### config.mk
export PLATFORM = asap7
export DESIGN_NAME = alu_cmd_issuer
export DESIGN_NICKNAME = d
export VERILOG_FILES = /design/src/rtl/alu_cmd_issuer.sv
export SDC_FILE = /design/constraint.sdc
export NUM_CORES = 1
export LEC_CHECK = 0
export ABC_CLOCK_PERIOD_IN_PS = 380
export BUFFER_PORTS_ARGS = -buffer_cell BUFx4_ASAP7_75t_R
export CAP_MARGIN = 20
export CORE_ASPECT_RATIO = 2
export CORE_MARGIN = 3
export CORE_UTILIZATION = 32
export CORNER = BC
export DETAILED_ROUTE_END_ITERATION = 8
export HOLD_SLACK_MARGIN = 12.0
export PLACE_DENSITY = 0.58
export SKIP_LAST_GASP = 1
export SLEW_MARGIN = 5
export SYNTH_ARGS = -nofsm -noshare
export SYNTH_HDL_FRONTEND = slang
export SYNTH_SLANG_ARGS = --single-unit
export TNS_END_PERCENT = 100
### constraint.sdc
# times in ps, capacitances in fF
create_clock -name clk -period 380 [get_ports clk]
set_clock_uncertainty 20 [all_clocks]
set_input_delay 76 -clock clk [delete_from_list [all_inputs] [get_ports clk]]
set_output_delay 76 -clock clk [all_outputs]
set_load 5 [all_outputs]
### src/rtl/alu_cmd_issuer.sv
// Command FIFO feeding a multi-cycle ALU: queues {op,a,b}, issues one command at
// a time through LOAD/EXEC, and holds each result in RESP until it is consumed.
module alu_cmd_issuer #(
  parameter int DEPTH       = 4,
  parameter int EXEC_CYCLES = 1
) (
  input  logic                     clk,
  input  logic                     rst,
  input  logic                     cmd_valid,
  output logic                     cmd_ready,
  input  logic [6:0]               cmd_op,
  input  logic [7:0]               cmd_a,
  input  logic [7:0]               cmd_b,
  output logic                     alu_on,
  output logic [2:0]               alu_in_sel,
  output logic [7:0]               alu_num1,
  output logic [7:0]               alu_num2,
  output logic [6:0]               alu_out_sel,
  input  logic [7:0]               alu_out,
  output logic                     res_valid,
  input  logic                     res_ready,
  output logic [7:0]               res_data,
  output logic [6:0]               res_op,
  output logic [1:0]               state,
  output logic [$clog2(DEPTH):0]   count
);

  localparam int AW = (DEPTH > 1) ? $clog2(DEPTH) : 1;
  localparam int CW = $clog2(DEPTH) + 1;

  localparam logic [2:0] SEL_NONE    = 3'b000;
  localparam logic [2:0] SEL_LOAD    = 3'b010;
  localparam logic [2:0] SEL_PERSIST = 3'b100;

  typedef struct packed {
    logic [6:0] op;
    logic [7:0] a;
    logic [7:0] b;
  } cmd_t;

  typedef enum logic [1:0] {
    IDLE = 2'b00,
    LOAD = 2'b01,
    EXEC = 2'b10,
    RESP = 2'b11
  } state_t;

  cmd_t [DEPTH-1:0] mem_q;
  logic [AW-1:0]    wr_ptr_q, rd_ptr_q;
  logic [CW-1:0]    count_q;
  cmd_t             head;
  logic             push, pop;

  state_t           state_q;
  logic [2:0]       exec_cnt_q;
  logic             alu_on_q;
  logic [2:0]       alu_in_sel_q;
  logic [7:0]       alu_num1_q, alu_num2_q;
  logic [6:0]       alu_out_sel_q;
  logic             res_valid_q;
  logic [7:0]       res_data_q;
  logic [6:0]       res_op_q;

  // Ready depends on occupancy alone, so a full FIFO never accepts on the pop edge.
  assign cmd_ready = (count_q < CW'(DEPTH));
  assign push      = cmd_valid && cmd_ready;
  assign pop       = (count_q != '0) &&
                     ((state_q == IDLE) || ((state_q == RESP) && res_ready));
  assign head      = mem_q[rd_ptr_q];

  always_ff @(posedge clk) begin
    if (push) mem_q[wr_ptr_q] <= '{op: cmd_op, a: cmd_a, b: cmd_b};
  end

  always_ff @(posedge clk or negedge rst) begin
    if (!rst) begin
      wr_ptr_q <= '0;
      rd_ptr_q <= '0;
      count_q  <= '0;
    end else begin
      if (push) wr_ptr_q <= wr_ptr_q + AW'(1);
      if (pop)  rd_ptr_q <= rd_ptr_q + AW'(1);
      case ({push, pop})
        2'b10:   count_q <= count_q + CW'(1);
        2'b01:   count_q <= count_q - CW'(1);
        default: count_q <= count_q;
      endcase
    end
  end

  always_ff @(posedge clk or negedge rst) begin
    if (!rst) begin
      state_q       <= IDLE;
      exec_cnt_q    <= '0;
      alu_on_q      <= 1'b0;
      alu_in_sel_q  <= SEL_NONE;
      alu_num1_q    <= '0;
      alu_num2_q    <= '0;
      alu_out_sel_q <= '0;
      res_valid_q   <= 1'b0;
      res_data_q    <= '0;
      res_op_q      <= '0;
    end else begin
      case (state_q)
        IDLE: begin
          if (pop) begin
            state_q       <= LOAD;
            alu_on_q      <= 1'b1;
            alu_in_sel_q  <= SEL_LOAD;
            alu_num1_q    <= head.a;
            alu_num2_q    <= head.b;
            alu_out_sel_q <= head.op;
          end
        end
        LOAD: begin
          state_q      <= EXEC;
          alu_in_sel_q <= SEL_PERSIST;
          exec_cnt_q   <= '0;
        end
        EXEC: begin
          // alu_out is sampled on the edge closing the last persist cycle.
          if (exec_cnt_q == 3'(EXEC_CYCLES - 1)) begin
            state_q     <= RESP;
            res_valid_q <= 1'b1;
            res_data_q  <= alu_out;
            res_op_q    <= alu_out_sel_q;
          end else begin
            exec_cnt_q <= exec_cnt_q + 3'd1;
          end
        end
        RESP: begin
          if (res_ready) begin
            res_valid_q <= 1'b0;
            if (pop) begin
              state_q       <= LOAD;
              alu_in_sel_q  <= SEL_LOAD;
              alu_num1_q    <= head.a;
              alu_num2_q    <= head.b;
              alu_out_sel_q <= head.op;
            end else begin
              state_q      <= IDLE;
              alu_on_q     <= 1'b0;
              alu_in_sel_q <= SEL_NONE;
            end
          end
        end
        default: state_q <= IDLE;
      endcase
    end
  end

  assign state       = state_q;
  assign count       = count_q;
  assign alu_on      = alu_on_q;
  assign alu_in_sel  = alu_in_sel_q;
  assign alu_num1    = alu_num1_q;
  assign alu_num2    = alu_num2_q;
  assign alu_out_sel = alu_out_sel_q;
  assign res_valid   = res_valid_q;
  assign res_data    = res_data_q;
  assign res_op      = res_op_q;

endmodule

==> metrics, run 1 <==
vias in the first global route 5291; Cell Pwr Density around 32000 nW/um2; DRC viols 0; sequential cell area between 40 and 50 um2; worst setup path class register to primary output; Mapped Area 96.3 um2; Syn. warnings 1; total vias in the final route 5777; PortBufs 82; via-per-instance ratio around 5.6; clock root cell BUFx8; post-DR wirelength/cell 1.73 um; total CTS buffers 17; gpl congestion 0.522; Die ar. about 560 um2; Syn Area/Cell ~0.13 um2; Post-CTS Setup Repair Bufs 0; Worst EP arrival around 190 ps; area of the multi-input gates roughly 40 um2; Starting Density 32.8%; Synth Instances just over 700; Chip Width 18.3 um; final WL between 1500 and 2000 um; GR Overflow Total 0; worst r2r src state[0]$_DFFE_PN0P_; Setup Viol. Count Final 0; ys async rst share a little under two fifths; clk buf depth 2; Worst Hold Class primary input to register; Worst-Skew Late Latency 60 ps; initial DRC count about 200; worst path required time 284 ps; pre-CTS setup slack 93.0 ps; Max-Cap Viols 0; Overall Global Routing Usage under 10%; Detail Route Antenna Nets 0; row count 89; # fillers 1455; fmax roughly 3500 MHz; status complete, no violations; First-pass DRT Iterations 4; Hold Vio Cnt, Final 0; Die Ht between 30 and 40 um; post-synthesis cell type count 33; area share of the largest cell type after synthesis ~28%; Main synth FF type DFFHQNx1; setup tns final 0 ps; Nets between 800 and 900; global-route wire length before repair around 2800 um; worst hold start alu_out[1]; CTS tree built; Slew HR between 50% and 60%; post-layout minimum cycle time about 290 ps; Final WS setup about 93 ps; period utilization between 70% and 80%; Synth area leaders DFFHQNx1 28%, DFFASRHQNx1 21%, AO21x1 14%, NOR2x1 11%, NAND2x1 5.4%; largest net degree at the start of global routing 94; leakage roughly 63 nW; sequential-to-total area share from yosys stat 49.1%; Peak VDD IR 0.00759 V; # H-tree levels 4; post-synthesis register bit count about 150; count leader, synth AO21x1; Clock Sinks approximately 150; Slew @ Worst Pin approximately 150 ps; crit path launch state[0]$_DFFE_PN0P_; max-slew violations 0; endpoint type of the worst setup path primary output; Post-synth top cells 152 x AO21x1, 126 x NOR2x1, 97 x INVx1; share of layout cells above drive strength 1 23.3%; Ports 84; Reg clk slew, reported paths 10 ps; crit start category register; CTS Hold Bufs 1; Critical Path Fanout Max 12; synthesis-to-layout area growth 20.4%; dpl hpwl about 1300 um; core area between 200 and 300 um2; unrepaired setup endpoints after global routing no; post_cts resized 0; largest area contributor in the netlist DFFHQNx1; final antenna diode count 0
critical path, cell delays in order, from the launching register on:
cell         delay [ps]
DFFASRHQNx1          71
INVx2                27
BUFx4                28
through the flow:
stage	total power [mW]	hold WS (ps)	util, %	cells	instance area [um2]
finish	3.74	15.3	39.5	1039	116
floorplan	2.80	26.7	-	780	98.6
global route	3.88	13.7	39.5	1039	116
CTS	3.78	12.1	39.5	1039	116
detailed placement	3.06	28.3	37.2	1007	109
global placement	3.05	28.6	37.2	1007	109
power by group:
part           total, mW  leakage, nW  switching [mW]  internal, mW
Sequential          1.34         20.7           0.237          1.10
Combinational       1.69         36.3           0.823         0.869
Clock              0.713         6.37           0.247         0.465
registers in the layout (all words and copies together) (netlist names):
register     flops
count            3
res_data         8
alu_in_sel       2
alu_on           1
alu_num1         8
res_op           7
wr_ptr_q         2
state            2
res_valid        1
exec_cnt_q       3
alu_num2         8
alu_out_sel      7
rd_ptr_q         2
mem_q           92
worst paths after layout:
check | to | slack (ps) | depth (start not counted)
hold reg to reg | alu_num2[4]$_DFFE_PN0P_ | 28 | 2
min in group asynchronous | alu_in_sel[1]$_DFFE_PN0P_ | 17 | 2
setup reg to reg | alu_num2[3]$_DFFE_PN0P_ | 103 | 5
max in group asynchronous | alu_num2[5]$_DFFE_PN0P_ | 276 | 2
setup / recovery | state[0] | 93 | 2
hold / removal | res_data[1]$_DFFE_PN0P_ | 15 | 2
cells in the final DEF (no fill, tap or decap), types with 5 or more instances in the layout:
cell         count
DFFHQNx1        92
BUFx3            9
TIEHIx1         54
INVx3            5
OA211x2         26
AO21x1         152
OR3x1            5
INVx1           97
NAND2x1         60
DFFASRHQNx1     54
OA21x2          36
AND4x1           5
NOR2x1         126
BUFx4           82
BUFx16f         16
BUFx2            5
metal layers:
metal	wire, um	up-vias	global-route usage (%)
M2	804	3070	8.75
M6	0	0	0
M4	146	32	2.08
M5	66	0	1.59
M1	-	2500	-
M3	776	175	7.11
M7	0	-	0
cell families (layout without fill, tap and decap cells):
logic type	Yosys count	in the layout	share of synthesized area (%)
other	2	55	0.0908
AO/OA/AOI/OAI	220	220	21.5
XOR/XNOR	7	7	1.21
flip-flops	146	146	49.1
buffers and inverters	146	227	9.16
AND/OR/NAND/NOR	206	206	18.9
cell type report:
type / count / share of cell area, %
clock inverter: 5 / 0.302
sequential: 146 / 40.8
multi-input combinational: 433 / 34.6
inverter: 100 / 3.85
timing repair buffer: 96 / 8.46
clock buffer: 26 / 5.43
tie: 55 / 2.08
tap: 178 / 4.48
Note: power is estimated with default switching activity, not from simulation.
==> inputs of run 2 (changes only) <==
- ABC_AREA: unset -> 1
- ABC_CLOCK_PERIOD_IN_PS: 380 -> 250
- PLACE_DENSITY: 0.58 -> 0.59
- clock period: 380 -> 250 ps (I/O delays scaled with it)
==> run 2 against run 1 <==
Effect of this change: sequential power rose by 41%; sequential share of layout area shrank 2.8 points; via count rose by 12%; non-clock buffer count is 78 higher; synthesized area grew 1.3%; utilization is 2.1 points higher; total power up 54%; clock-buffer cell count up 1; design area up 7.4%; flip-flop and latch count is the same; clock power up 67%; critical path type unchanged; largest power group unchanged.
==> metrics, run 2 <==
status complete, no violations; row count 90 (+1.1%); clock root cell BUFx8; Syn Area/Cell 0.135 um2 (+1.8%); Worst-Skew Late Latency 60 ps (about the same); max-slew violations 0 (unchanged); final antenna diode count 0 (unchanged); Core Util, Final 41.6% (+2.1 points); largest net degree at the start of global routing 50 (-47%); via-per-instance ratio 5.77 (+3.7%); Reg-to-Reg End alu_num1[0]$_DFFE_PN0P_; Reg2Reg Depth 6 (+1); share of layout cells above drive strength 1 33.9% (+11 points); Synth Instances 723 (-0.55%); global-route wire length before repair 3310 um (+18%); gpl congestion 0.530 (+1.5%); post-DR wirelength/cell 1.87 um (+8.6%); Ports 84 (unchanged); Worst Hold Class primary input to register; Starting Density 32.6% (-0.25 points); register-to-register path setup slack 22 ps (-81 ps); Peak VDD IR 0.00922 V (+22%); sequential-to-total area share from yosys stat 48.5% (-0.61 points); period utilization 96.9%; post-layout minimum cycle time roughly 240 ps; # H-tree levels 4 (unchanged); most frequent cells in the layout 140 x AO21x1, 122 x NAND2x1, 92 x DFFHQNx1; Clock Sinks 146 (unchanged); worst path required time 180 ps (-104 ps); crit start category register; dpl hpwl 1440 um (+12%); Main synth FF type DFFHQNx1; post-synthesis register bit count 146 (unchanged); DRC viols 0 (unchanged); Overall Global Routing Usage 4.64% (+0.67 points); Nets 961 (+8.7%); Die Ht 30.7 um (+0.50%); commonest non-fill, non-tap cell in the layout AO21x1; clk buf depth 2 (unchanged); final WL 2100 um (+17%); total vias in the final route 6454 (+12%); Synth area leaders DFFHQNx1 28%, DFFASRHQNx1 21%, AO21x1 13%, NAND2x1 11%, OA21x2 8.2%; GR Overflow Total 0 (unchanged); worst setup path class register to primary output; count leader, synth AO21x1; total CTS buffers 17 (unchanged); Chip Width 18.3 um (+0.42%); Critical Path Fanout Max 5 (-7); core area 299 um2 (+2.0%); initial DRC count 90 (-55%); leakage 68.2 nW (+7.6%); post-synthesis cell type count 30 (-9.1%); Hold Vio Cnt, Final 0 (unchanged); Detail Route Antenna Nets 0 (unchanged); max reg flops 92 (unchanged); Cell Pwr Density 46200 nW/um2 (+43%); endpoint type of the worst setup path primary output; Hold WS 14.3 ps (-1.07 ps); Worst Setup EP state[1]; fmax approximately 4100 MHz; Die ar. 563 um2 (+0.93%); area share of the largest cell type after synthesis 27.5% (-0.35 points); First-pass DRT Iterations 4 (unchanged); Slew @ Worst Pin 192 ps (+45.3 ps); Setup Viol. Count Final 0 (unchanged); Reg clk slew, reported paths 10 ps (about the same); post_cts resized 0 (unchanged); largest area contributor in the netlist DFFHQNx1; ys async rst share 37.0% (unchanged); vias in the first global route 6137 (+16%); setup tns final 0 ps (unchanged); PortBufs 82 (unchanged); Worst EP arrival 172 ps (-18 ps); CTS tree built; worst r2r src state[0]$_DFFE_PN0P_; Mapped Area 97.5 um2 (+1.3%); Max-Cap Viols 0 (unchanged); Biggest register mem_q; unrepaired setup endpoints after global routing no; crit path launch state[1]$_DFFE_PN0P_; Slew HR 40.0% (-14 points); Post-synth top cells 140 x AO21x1, 122 x NAND2x1, 92 x DFFHQNx1; Syn. warnings 1 (unchanged); synthesis-to-layout area growth 27.6%
-- run 2: cell count changes in the layout (fill, tap and decap cells not counted), sizes merged, moves of 6 or more --
cell   delta
OA21     +42
AOI21     +6
AND3      +6
NAND2    +71
NOR2     -84
INV      -11
OA211    -26
BUF      +79
OAI21     +7
-- run 2: cell families after synthesis --
kind of cell / Yosys count / synth area share, %
buffers and inverters: 132 / 8.07
AOI/OAI and AO/OA: 245 / 23.9
DFF: 146 / 48.5
xor gates and xnor gates: 7 / 1.18
other: 2 / 0.0897
and+or+nand+nor: 191 / 18.3
-- run 2: layer usage --
metal	routed length, um	track usage (%)	vias up
M7	0	0	-
M6	0	0	0
M5	60	1.50	0
M4	170	1.90	37
M3	1010	9.24	247
M2	856	9.95	3514
M1	-	-	2656
-- run 2: worst min path at each step --
stage,slack [ps],start,depth (start not counted),end
finish,14,res_ready,4,res_valid$_DFFE_PN0P_
global route,12,cmd_op[5],5,mem_q[67]$_DFFE_PP_
CTS,12,res_ready,4,res_valid$_DFFE_PN0P_
detailed placement,18,alu_in_sel[2]$_DFFE_PN0P_,1,alu_in_sel[2]$_DFFE_PN0P_
global placement,18,alu_in_sel[2]$_DFFE_PN0P_,1,alu_in_sel[2]$_DFFE_PN0P_
floorplan,13,rst,0,alu_in_sel[1]$_DFFE_PN0P_
-- run 2: stage by stage --
step | worst slack, ps | power [mW] | instances | cell area [um2]
after global placement | 29.6 | 4.56 | 1013 | 112
after global routing | 1.76 | 5.96 | 1119 | 124
after floorplan | 29.3 | 4.10 | 776 | 99.8
after detailed placement | 26.9 | 4.57 | 1013 | 112
after CTS | 3.52 | 5.80 | 1118 | 124
final | 7.71 | 5.75 | 1119 | 124
-- run 2: power by group --
group / total, mW / internal [mW] / leakage, nW / switching, mW
clock network: 1.19 / 0.796 / 7.19 / 0.398
registers: 1.89 / 1.60 / 19.5 / 0.287
logic: 2.66 / 1.30 / 41.6 / 1.36
total: 5.75 / 3.70 / 68.2 / 2.05
-- run 2: cell type report --
| class | count | area [um2] |
|---|---|---|
| Clock inverter | 5 | 0.423 |
| Tap cell | 180 | 5.25 |
| Inverter | 89 | 3.94 |
| Timing Repair Buffer | 174 | 15.9 |
| Clock buffer | 27 | 7.01 |
| Fill cell | 1549 | 175 |
| Tie cell | 55 | 2.41 |
| Multi-Input combinational cell | 443 | 42.3 |
| Sequential cell | 146 | 47.3 |
-- run 2: what timing repair did --
action	in CTS	in global routing
hold endpoints to repair	158	0
setup buffers	0	1
endpoints found under the setup margin	0	1
hold buffers	73	0
-- run 2: worst max-delay path, stage by stage, from the launching register on --
cell         delay (ps)
DFFASRHQNx1          66
INVx1                21
BUFx4                26
==> inputs of run 3 (changes only) <==
- ABC_AREA: 1 -> unset
==> run 3 against run 2 <==
Effect of this change: sequential share of layout area up 0.32 points; die area fell by 0.92%; via count shrank 3.5%; clock-buffer cell count is the same; total power up 3.1%; largest power group unchanged.
==> metrics, run 3 (synthesis gave the netlist of run 1 again) <==
total CTS buffers 17 (unchanged); worst path required time 272 ps (+92 ps); Slowest cell on crit path DFFASRHQNx1; Biggest register mem_q; Core Util, Final 42.1% (+0.48 points); Logic pwr share 45.4% (-1.0 points); P_int 3.90 mW (+5.5%); leakage 68.9 nW (+1.1%); via-per-instance ratio 5.56 (-3.6%); commonest non-fill, non-tap cell in the layout AO21x1; worst setup path class register to register; post-layout minimum cycle time 244 ps (+1.57 ps); global-route wire length before repair 3000 um (-9.2%); Starting Density 32.8% (+0.25 points); Reg-to-Reg End alu_num2[3]$_DFFE_PN0P_; Net Switching 2.02 mW (-1.3%); Sw Share 34.2% (-1.5 points); final WL 1860 um (-11%); Setup Viol. Count Final 0 (unchanged); register-to-register path setup slack 6 ps (-16 ps); crit start category register; Reg2Reg Depth 5 (-1); Overall Global Routing Usage 4.17% (-0.47 points); PortBufs 82 (unchanged); Die Ht 30.5 um (-0.50%); Chip Width 18.3 um (-0.42%); Critical Path Fanout Max 93 (+88); Routed M2 length 843 um (-1.5%); WL M4 120 um (-29%); Worst Hold Class primary input to register; Detail Route Antenna Nets 0 (unchanged); GR Overflow Total 0 (unchanged); fmax 4100 MHz (-0.64%); setup tns final 0 ps (unchanged); CTS tree built; status complete, no violations; row count 89 (-1.1%); Worst-Skew Late Latency 61 ps (+2 ps); First-pass DRT Iterations 3 (-1); initial DRC count 128 (+42%); hold-critical path depth 4 (unchanged); unrepaired setup endpoints after global routing no; Hold Vio Cnt, Final 0 (unchanged); worst hold endpoint res_data[6]$_DFFE_PN0P_; Cell Pwr Density 48000 nW/um2 (+3.9%); Die ar. 558 um2 (-0.92%); Seq pwr share 34.0% (+1.2 points); max reg flops 92 (unchanged); DRC viols 0 (unchanged); Ports 84 (unchanged); clk buf depth 2 (unchanged); max-slew violations 0 (unchanged); Nets 964 (+0.31%); Slew @ Worst Pin 201 ps (+9.12 ps); gpl congestion 0.517 (-2.5%); vias in the first global route 5826 (-5.1%); most frequent cells in the layout 152 x AO21x1, 126 x NOR2x1, 97 x INVx1; dpl hpwl 1320 um (-8.7%); synthesis-to-layout area growth 28.1%; period utilization 97.5% (+0.63 points); clock root cell BUFx8; post_cts resized 0 (unchanged); total vias in the final route 6227 (-3.5%); M3 wire length 839 um (-17%); endpoint type of the worst setup path register; Slew HR 37.2% (-2.9 points); cells along the critical path BUFx24, NAND2x1, OA211x2, AO21x1, OA21x2; worst r2r src rd_ptr_q[1]$_DFFE_PN0P_; core area 293 um2 (-2.0%); Worst path max stage delay 48 ps (-19 ps); # H-tree levels 4 (unchanged); largest net degree at the start of global routing 94 (+88%); worst hold start alu_out[6]; Clock Sinks 146 (unchanged); Max-Cap Viols 0 (unchanged); Pwr Total 5.92 mW (+3.1%); final antenna diode count 0 (unchanged); Reg clk slew, reported paths 10 ps (about the same); Worst EP arrival 266 ps (+94 ps); Clk pwr share 20.6% (-0.2 points); post-DR wirelength/cell 1.66 um (-11%); Peak VDD IR 0.00926 V (+0.37%); share of layout cells above drive strength 1 29.9% (-3.9 points)
-- run 3: changes by cell type in the layout (fill, tap and decap cells not counted), sizes merged, moves of 5 or more --
cell	delta
XNOR2	+5
OA21	-42
NOR2	+84
AOI21	-6
AND4	+5
OAI21	-7
OA211	+26
INV	+11
NAND2	-71
AND3	-6
OR3	+5
XOR2	-5
-- run 3: worst max-delay path by stage --
stage,startpoint,end,slack (ps),cells after the start
3_5_place_dp,res_ready,alu_num2[3]$_DFFE_PN0P_,26,7
5_1_grt,state[0]$_DFFE_PN0P_,state[0],5,3
2_1_floorplan,count[2]$_DFFE_PN0P_,alu_out_sel[0]$_DFFE_PN0P_,43,6
4_1_cts,state[0]$_DFFE_PN0P_,state[0],9,3
6_report,rd_ptr_q[1]$_DFFE_PN0P_,alu_num2[3]$_DFFE_PN0P_,6,5
3_3_place_gp,res_ready,alu_num2[3]$_DFFE_PN0P_,27,7
-- run 3: metrics by stage --
step | hold WS [ps] | instance area [um2] | setup slack [ps] | std cells
after floorplan | 13.1 | 98.6 | 43.3 | 780
after global placement | 28.6 | 110 | 26.8 | 1015
after detailed placement | 28.5 | 110 | 26.4 | 1015
after CTS | 12.1 | 123 | 9.49 | 1120
after global routing | 12.7 | 123 | 4.61 | 1120
final | 15.2 | 123 | 6.14 | 1120
-- run 3: power by group through the flow --
stage	Sequential, mW	Clock (mW)	Combinational, mW
after floorplan	2.01	0	2.24
after global placement	2.04	0	2.64
after detailed placement	2.04	0	2.65
after CTS	2.02	1.24	2.71
after global routing	2.04	1.27	2.83
final	2.02	1.22	2.69
-- run 3: timing repair --
action / in CTS / in global routing
hold buffers: 71 / 0
setup buffers: 2 / 0
endpoints found under the hold margin: 159 / 0
setup endpoints to repair: 2 / 0
-- run 3: area by class of cell --
cell class / count / area [um2]
clock inverters: 5 / 0.394
repair buffers: 176 / 16.3
inverters: 100 / 4.46
clock buffers: 27 / 7.25
multi-input cells: 433 / 40.1
tie cells: 55 / 2.41
flip-flops and latches: 146 / 47.3
well taps: 178 / 5.19
fillers: 1487 / 170
-- run 3: critical path: cells and delay by family (launching register included) --
kind	cells	cell delay (ps)
buffers and inverters	1	29
DFF	1	48
and+or+nand+nor	1	31
AOI/OAI and AO/OA	3	52
-- run 3: layer usage --
metal / track usage (%) / share of wire, % / up-vias
M1: - / - / 2661
M2: 9.63 / 45 / 3351
M3: 7.74 / 45 / 185
M4: 1.43 / 6.5 / 30
M5: 1.57 / 3.0 / 0
M6: 0 / 0 / 0
M7: 0 / 0 / -
